File: src/rtl/gate_pkg.sv
`default_nettype none
// ============================================================================
// Module      : gate_pkg
// Description : Shared gate classification codes and reference truth tables
//               for the gate truth-table analyzer. Truth-table bit index is
//               {a,b}, so bit3 holds f(1,1).
// Revision    : 1.0 - initial release
// ============================================================================
package gate_pkg;

    typedef enum logic [2:0] {
        UNKNOWN = 3'd0,
        AND     = 3'd1,
        OR      = 3'd2,
        NOT_A   = 3'd3,
        NAND    = 3'd4,
        NOR     = 3'd5,
        XOR     = 3'd6,
        XNOR    = 3'd7
    } gate_id_t;

    localparam logic [3:0] TT_AND   = 4'b1000;
    localparam logic [3:0] TT_OR    = 4'b1110;
    localparam logic [3:0] TT_NOT_A = 4'b0011;
    localparam logic [3:0] TT_NAND  = 4'b0111;
    localparam logic [3:0] TT_NOR   = 4'b0001;
    localparam logic [3:0] TT_XOR   = 4'b0110;
    localparam logic [3:0] TT_XNOR  = 4'b1001;

endpackage : gate_pkg
`default_nettype wire

File: src/rtl/gate_tt_decode.sv
`default_nettype none
// ============================================================================
// Module      : gate_tt_decode
// Description : Combinational classifier from a 4-bit truth table to a gate
//               code plus a flag saying whether the gate was recognised.
// Revision    : 1.0 - initial release
// ============================================================================
module gate_tt_decode
    import gate_pkg::*;
(
    input  logic [3:0] truth_table,
    output logic [2:0] gate_id,
    output logic       known
);

    gate_id_t w_id;

    // Match the captured table against each reference pattern
    always_comb begin
        w_id = UNKNOWN;
        case (truth_table)
            TT_AND:   w_id = AND;
            TT_OR:    w_id = OR;
            TT_NOT_A: w_id = NOT_A;
            TT_NAND:  w_id = NAND;
            TT_NOR:   w_id = NOR;
            TT_XOR:   w_id = XOR;
            TT_XNOR:  w_id = XNOR;
            default:  w_id = UNKNOWN;
        endcase
    end

    assign gate_id = w_id;
    assign known   = (w_id != UNKNOWN);

endmodule : gate_tt_decode
`default_nettype wire

File: src/rtl/gate_truth_table_analyzer.sv
`default_nettype none
// ============================================================================
// Module      : gate_truth_table_analyzer
// Description : Steps a 2-input gate through 00,01,10,11, holds each
//               combination SETTLE_CYCLES cycles, samples the gate output on
//               the last cycle, then publishes the truth table and its
//               classification with a one-cycle done pulse.
// Revision    : 1.0 - initial release
// ============================================================================
module gate_truth_table_analyzer
    import gate_pkg::*;
#(
    parameter int SETTLE_CYCLES = 2
) (
    input  logic       clk,
    input  logic       rst,
    input  logic       start,
    input  logic       dut_out,
    output logic       drive_a,
    output logic       drive_b,
    output logic       busy,
    output logic       done,
    output logic [3:0] truth_table,
    output logic [2:0] gate_id,
    output logic       known
);

    localparam logic [1:0] S_IDLE   = 2'd0;
    localparam logic [1:0] S_SETTLE = 2'd1;
    localparam logic [1:0] S_DONE   = 2'd2;

    // Counter counts down to zero, so a combo lasts RELOAD+1 = SETTLE_CYCLES
    localparam logic [7:0] c_RELOAD = 8'(SETTLE_CYCLES - 1);

    logic [1:0] r_state;
    logic [1:0] r_idx;
    logic [7:0] r_cnt;
    logic [3:0] r_scratch;
    logic       r_drive_a;
    logic       r_drive_b;
    logic       r_busy;
    logic       r_done;
    logic [3:0] r_truth_table;
    logic [2:0] r_gate_id;
    logic       r_known;

    logic [3:0] w_scratch_next;
    logic [1:0] w_idx_next;
    logic [2:0] w_gate_id;
    logic       w_known;

    // Scratch table with the sample being captured this edge merged in, so
    // the final classification sees all four responses on the DONE-entry edge
    always_comb begin
        w_scratch_next        = r_scratch;
        w_scratch_next[r_idx] = dut_out;
    end

    assign w_idx_next = r_idx + 2'd1;

    gate_tt_decode u_decode (
        .truth_table (w_scratch_next),
        .gate_id     (w_gate_id),
        .known       (w_known)
    );

    // Run sequencer: drive combos, sample responses, publish results
    always_ff @(posedge clk or posedge rst) begin
        if (rst) begin
            r_state       <= S_IDLE;
            r_idx         <= 2'd0;
            r_cnt         <= 8'd0;
            r_scratch     <= 4'd0;
            r_drive_a     <= 1'b0;
            r_drive_b     <= 1'b0;
            r_busy        <= 1'b0;
            r_done        <= 1'b0;
            r_truth_table <= 4'd0;
            r_gate_id     <= 3'd0;
            r_known       <= 1'b0;
        end else begin
            case (r_state)
                S_IDLE: begin
                    r_done <= 1'b0;
                    if (start) begin
                        r_state   <= S_SETTLE;
                        r_idx     <= 2'd0;
                        r_cnt     <= c_RELOAD;
                        r_scratch <= 4'd0;
                        r_drive_a <= 1'b0;
                        r_drive_b <= 1'b0;
                        r_busy    <= 1'b1;
                    end
                end
                S_SETTLE: begin
                    if (r_cnt != 8'd0) begin
                        r_cnt <= r_cnt - 8'd1;
                    end else begin
                        r_scratch <= w_scratch_next;
                        if (r_idx != 2'd3) begin
                            r_idx     <= w_idx_next;
                            r_drive_a <= w_idx_next[1];
                            r_drive_b <= w_idx_next[0];
                            r_cnt     <= c_RELOAD;
                        end else begin
                            r_state       <= S_DONE;
                            r_truth_table <= w_scratch_next;
                            r_gate_id     <= w_gate_id;
                            r_known       <= w_known;
                            r_done        <= 1'b1;
                            r_busy        <= 1'b0;
                            r_drive_a     <= 1'b0;
                            r_drive_b     <= 1'b0;
                        end
                    end
                end
                S_DONE: begin
                    r_done <= 1'b0;
                    if (start) begin
                        r_state   <= S_SETTLE;
                        r_idx     <= 2'd0;
                        r_cnt     <= c_RELOAD;
                        r_scratch <= 4'd0;
                        r_drive_a <= 1'b0;
                        r_drive_b <= 1'b0;
                        r_busy    <= 1'b1;
                    end else begin
                        r_state <= S_IDLE;
                    end
                end
                default: begin
                    r_state <= S_IDLE;
                    r_done  <= 1'b0;
                    r_busy  <= 1'b0;
                end
            endcase
        end
    end

    assign drive_a     = r_drive_a;
    assign drive_b     = r_drive_b;
    assign busy        = r_busy;
    assign done        = r_done;
    assign truth_table = r_truth_table;
    assign gate_id     = r_gate_id;
    assign known       = r_known;

endmodule : gate_truth_table_analyzer
`default_nettype wire

File: config.mk
export PLATFORM = asap7
export DESIGN_NAME = gate_truth_table_analyzer
export DESIGN_NICKNAME = d
export VERILOG_FILES = /design/src/rtl/gate_pkg.sv /design/src/rtl/gate_tt_decode.sv /design/src/rtl/gate_truth_table_analyzer.sv
export SDC_FILE = /design/constraint.sdc
export NUM_CORES = 1
export LEC_CHECK = 0
export ABC_AREA = 1
export BUFFER_PORTS_ARGS = -buffer_cell BUFx2_ASAP7_75t_R
export CAP_MARGIN = 20
export CORE_ASPECT_RATIO = 0.7
export CORE_UTILIZATION = 30
export CORNER = TC
export DETAILED_ROUTE_END_ITERATION = 7
export HOLD_SLACK_MARGIN = 15.0
export SYNTH_ARGS = -nofsm -noshare
export SYNTH_HDL_FRONTEND = slang
export SYNTH_HIERARCHICAL = 1
export SYNTH_MINIMUM_KEEP_SIZE = 0
export SYNTH_SLANG_ARGS = --single-unit
File: constraint.sdc
# times in ps, capacitances in fF
create_clock -name clk -period 380 [get_ports clk]
set_clock_uncertainty 10 [all_clocks]
set_input_delay 95 -clock clk [delete_from_list [all_inputs] [get_ports clk]]
set_output_delay 95 -clock clk [all_outputs]
set_load 3 [all_outputs]
==> flow_metrics.py <==
metrics = {
    "synth": {
        "synth_largest_area_cell": "DFFASRHQNx1",
        "syn_area_um2": 23.8,
        "avgSynthCellArea_um2": 0.144,
        "postSynthCellCount": 165,
        "ys_seq_area_share_pct": 44.6,
        "synth_cell_types": 22,
        "netlist.area_leader.share_pct": 44.6,
        "synthTopCellsByArea": "DFFASRHQNx1 45%, OAI21x1 13%, NAND2x1 6.6%, INVx1 5.9%, AOI21x1 4.9%",
        "ys_seq_elements": 28,
        "yosys_warnings": 33,
    },
    "worst_setup_path": {
        "required_ps": 421,
        "reg2reg_from": "r_idx[1]",
        "r2r_slack_ps": 53,
        "crit_path_frequent_cell": "INVx1",
        "endpoint": "gate_id[1]",
        "critPathKind": "reg2reg",
        "critPathLaunchType": "flop",
        "startpoint": "r_idx[1]",
        "crit_path_end_kind": "flop",
        "rr_worst_depth": 12,
        "r2r_end": "gate_id[1]",
        "critical_path_arrival_ps": 368,
        "critPathMaxStageDelay_ps": 88,
        "crit_fanout": 5,
        "slowest_stage": "DFFASRHQNx1",
        "path_cells": "INVx1 -> NAND2x1 -> NAND2x1 -> OAI21x1 -> INVx1 -> INVx4 -> NAND3x1 -> INVx1 -> OAI21x1 -> INVx1 -> NAND2x1 -> OAI21x1",
    },
    "place": {
        "hpwl_um": 272,
        "dpl.cell_count": 262,
        "io_buffers": 15,
        "gp_congestion": 0.509,
    },
    "clock_network": {
        "clockBufferDepth": 2,
        "post-cts-setup-buffer-count": 0,
        "tritoncts": "done",
        "clk_pin_slew_ps": 49,
        "cts.sinks": 28,
        "cts_hold_buf": 0,
        "cts_resized": 0,
        "numCtsBuffers": 3,
        "root_buffer": "BUFx2",
        "h-tree-depth": 1,
        "clock_latency_ps": 53,
    },
    "route": {
        "drt_pre_antenna_iters": 2,
        "ant_nets": 0,
        "first_iter_violations": 24,
        "drc": 0,
        "routed_wl_um": 350,
        "vias": 1413,
        "wl_per_cell_um": 1.32,
        "via_per_inst": 5.31,
    },
    "layout": {
        "multi_input_area_um2": 11.2,
        "layout-drive-gt1-share_pct": 21.7,
        "nets": 217,
        "final_util_pct": 36.2,
        "fill_cells": 394,
        "final_cells": 266,
        "area_delta_synth_final_pct": 17.5,
        "diodes": 0,
        "seqCellArea_um2": 10.6,
    },
    "power_and_ir_drop": {
        "peakVddDrop_v": 0.00480,
        "leakagePower_nw": 18.4,
        "p_sw_share_pct": 49.6,
        "power_density_mw_per_mm2": 17500,
        "p_sw_mw": 0.242,
        "power_mw": 0.488,
        "internal_power_mw": 0.246,
        "clkPwrFrac_pct": 8.8,
        "power_frac_seq_pct": 33.2,
        "p_comb_share_pct": 57.9,
    },
    "die": {
        "io_pins": 16,
        "initial_core_util_pct": 30.8,
        "fp-row-count": 27,
        "fp.dieW_um": 12.6,
        "core_area_um2": 77.2,
        "fp.dieH_um": 9.45,
        "dieArea_um2": 119,
    },
    "run_status": {
        "status": "finished, final reports clean",
    },
    "global_routing": {
        "grt_pass1_wl_um": 610,
        "grt-ovfl-total": 0,
        "grt_max_degree": 29,
        "first_global_vias": 1330,
        "grtUsageTotal_pct": 3.96,
    },
    "timing": {
        "finalSetupViolCount": 0,
        "max_freq_mhz": 3060,
        "layout_min_cycle_time_ps": 327,
        "setup_tns_ps": 0,
        "timing.max_slew.rel_slack_pct": 68.3,
        "finalCritPeriodShare_pct": 86.0,
        "worst_slew_pin_slew_ps": 101,
        "rsz0062_at_grt": "no",
        "drv_slew": 0,
        "finalHoldViolations": 0,
    },
    "flow_run": {
        "maxCapViolCount": 0,
    },
    "min_path": {
        "hold_class": "reg2reg",
    },
}
-- layer usage --
layer	wire length [µm]	vias to the layer above	GRT usage (%)
M7	0	-	0
M6	0	0	0
M5	4	0	0.678
M4	21	9	1.68
M3	152	44	6.88
M2	170	782	10.1
M1	-	578	-
-- cell usage after synthesis (all sizes together) --
cell type,number
AND2,5
AND3,1
AO21,1
AOI21,10
BUF,1
DFFASRHQN,28
INV,36
NAND2,24
NAND3,3
NOR2,16
NOR3,1
OA21,2
OAI21,27
OAI22,5
OR3,1
TIEHI,1
XNOR2,2
XOR2,1
-- final cells by class --
cell class	instances	share of cell area [%]
Multi-Input combinational cell	99	40.1
Tie cell	28	4.38
Timing Repair Buffer	17	4.54
Inverter	36	5.95
Tap cell	54	5.63
Clock buffer	4	1.41
Sequential cell	28	38.0
-- placed cells by master, fill, tap and decap left out, types with 2 or more instances in the layout --
cell,n
NAND3x1,3
NAND2x2,6
BUFx2,18
BUFx3,2
OA21x2,2
NAND2x1,18
AND2x2,5
NOR2x1,11
AOI21x1,10
XNOR2x2,2
DFFASRHQNx1,28
OAI22x1,5
TIEHIx1,28
NOR2x2,5
INVx1,32
INVx2,3
OAI21x1,27
-- logic make-up after synthesis --
group           Yosys count  synth area share [%]
other cells               1                 0.184
buf+inv                  37                  8.09
flops                    28                  44.6
xor+xnor                  3                  2.02
compound gates           45                  22.4
simple gates             51                  22.7
-- state kept, by name, indices dropped and copies added (netlist names) --
name         flops
gate_id          3
truth_table      4
r_idx            2
done             1
drive_a          1
r_state          2
drive_b          1
known            1
r_cnt            8
r_scratch        4
busy             1
-- critical path, delay by kind of cell (launching register included) --
| kind | cells | cell delay, ps |
|---|---|---|
| flip-flops | 1 | 88 |
| AND/OR/NAND/NOR | 4 | 73 |
| AO/OA/AOI/OAI | 3 | 53 |
| buffers and inverters | 5 | 101 |
-- power by group through the flow --
stage | logic [mW] | registers [mW] | clock network (mW)
CTS | 0.286 | 0.163 | 0.0449
finish | 0.283 | 0.162 | 0.0430
global route | 0.301 | 0.165 | 0.0465
detailed placement | 0.286 | 0.166 | 0
floorplan | 0.253 | 0.163 | 0
global placement | 0.284 | 0.166 | 0
-- worst min path at each step --
stage | cells past startpoint | startpoint | to | slack [ps]
4_1_cts | 1 | truth_table[1] | truth_table[1] | 45
2_1_floorplan | 1 | r_scratch[3] | r_scratch[3] | 44
3_5_place_dp | 1 | r_cnt[7] | r_cnt[7] | 47
6_report | 1 | gate_id[0] | gate_id[0] | 44
3_3_place_gp | 1 | gate_id[2] | gate_id[2] | 47
5_1_grt | 1 | known | known | 46
-- metrics by stage --
| stage | hold slack [ps] | worst slack, ps | instance area (µm²) |
|---|---|---|---|
| after floorplan | 44.2 | 72.8 | 25.0 |
| after global placement | 46.6 | 50.1 | 27.6 |
| after detailed placement | 46.9 | 46.5 | 27.6 |
| after CTS | 45.2 | 49.5 | 27.9 |
| after global routing | 46.4 | 33.9 | 27.9 |
| final | 44.0 | 53.3 | 27.9 |
Power figures use the tool's default switching activity.
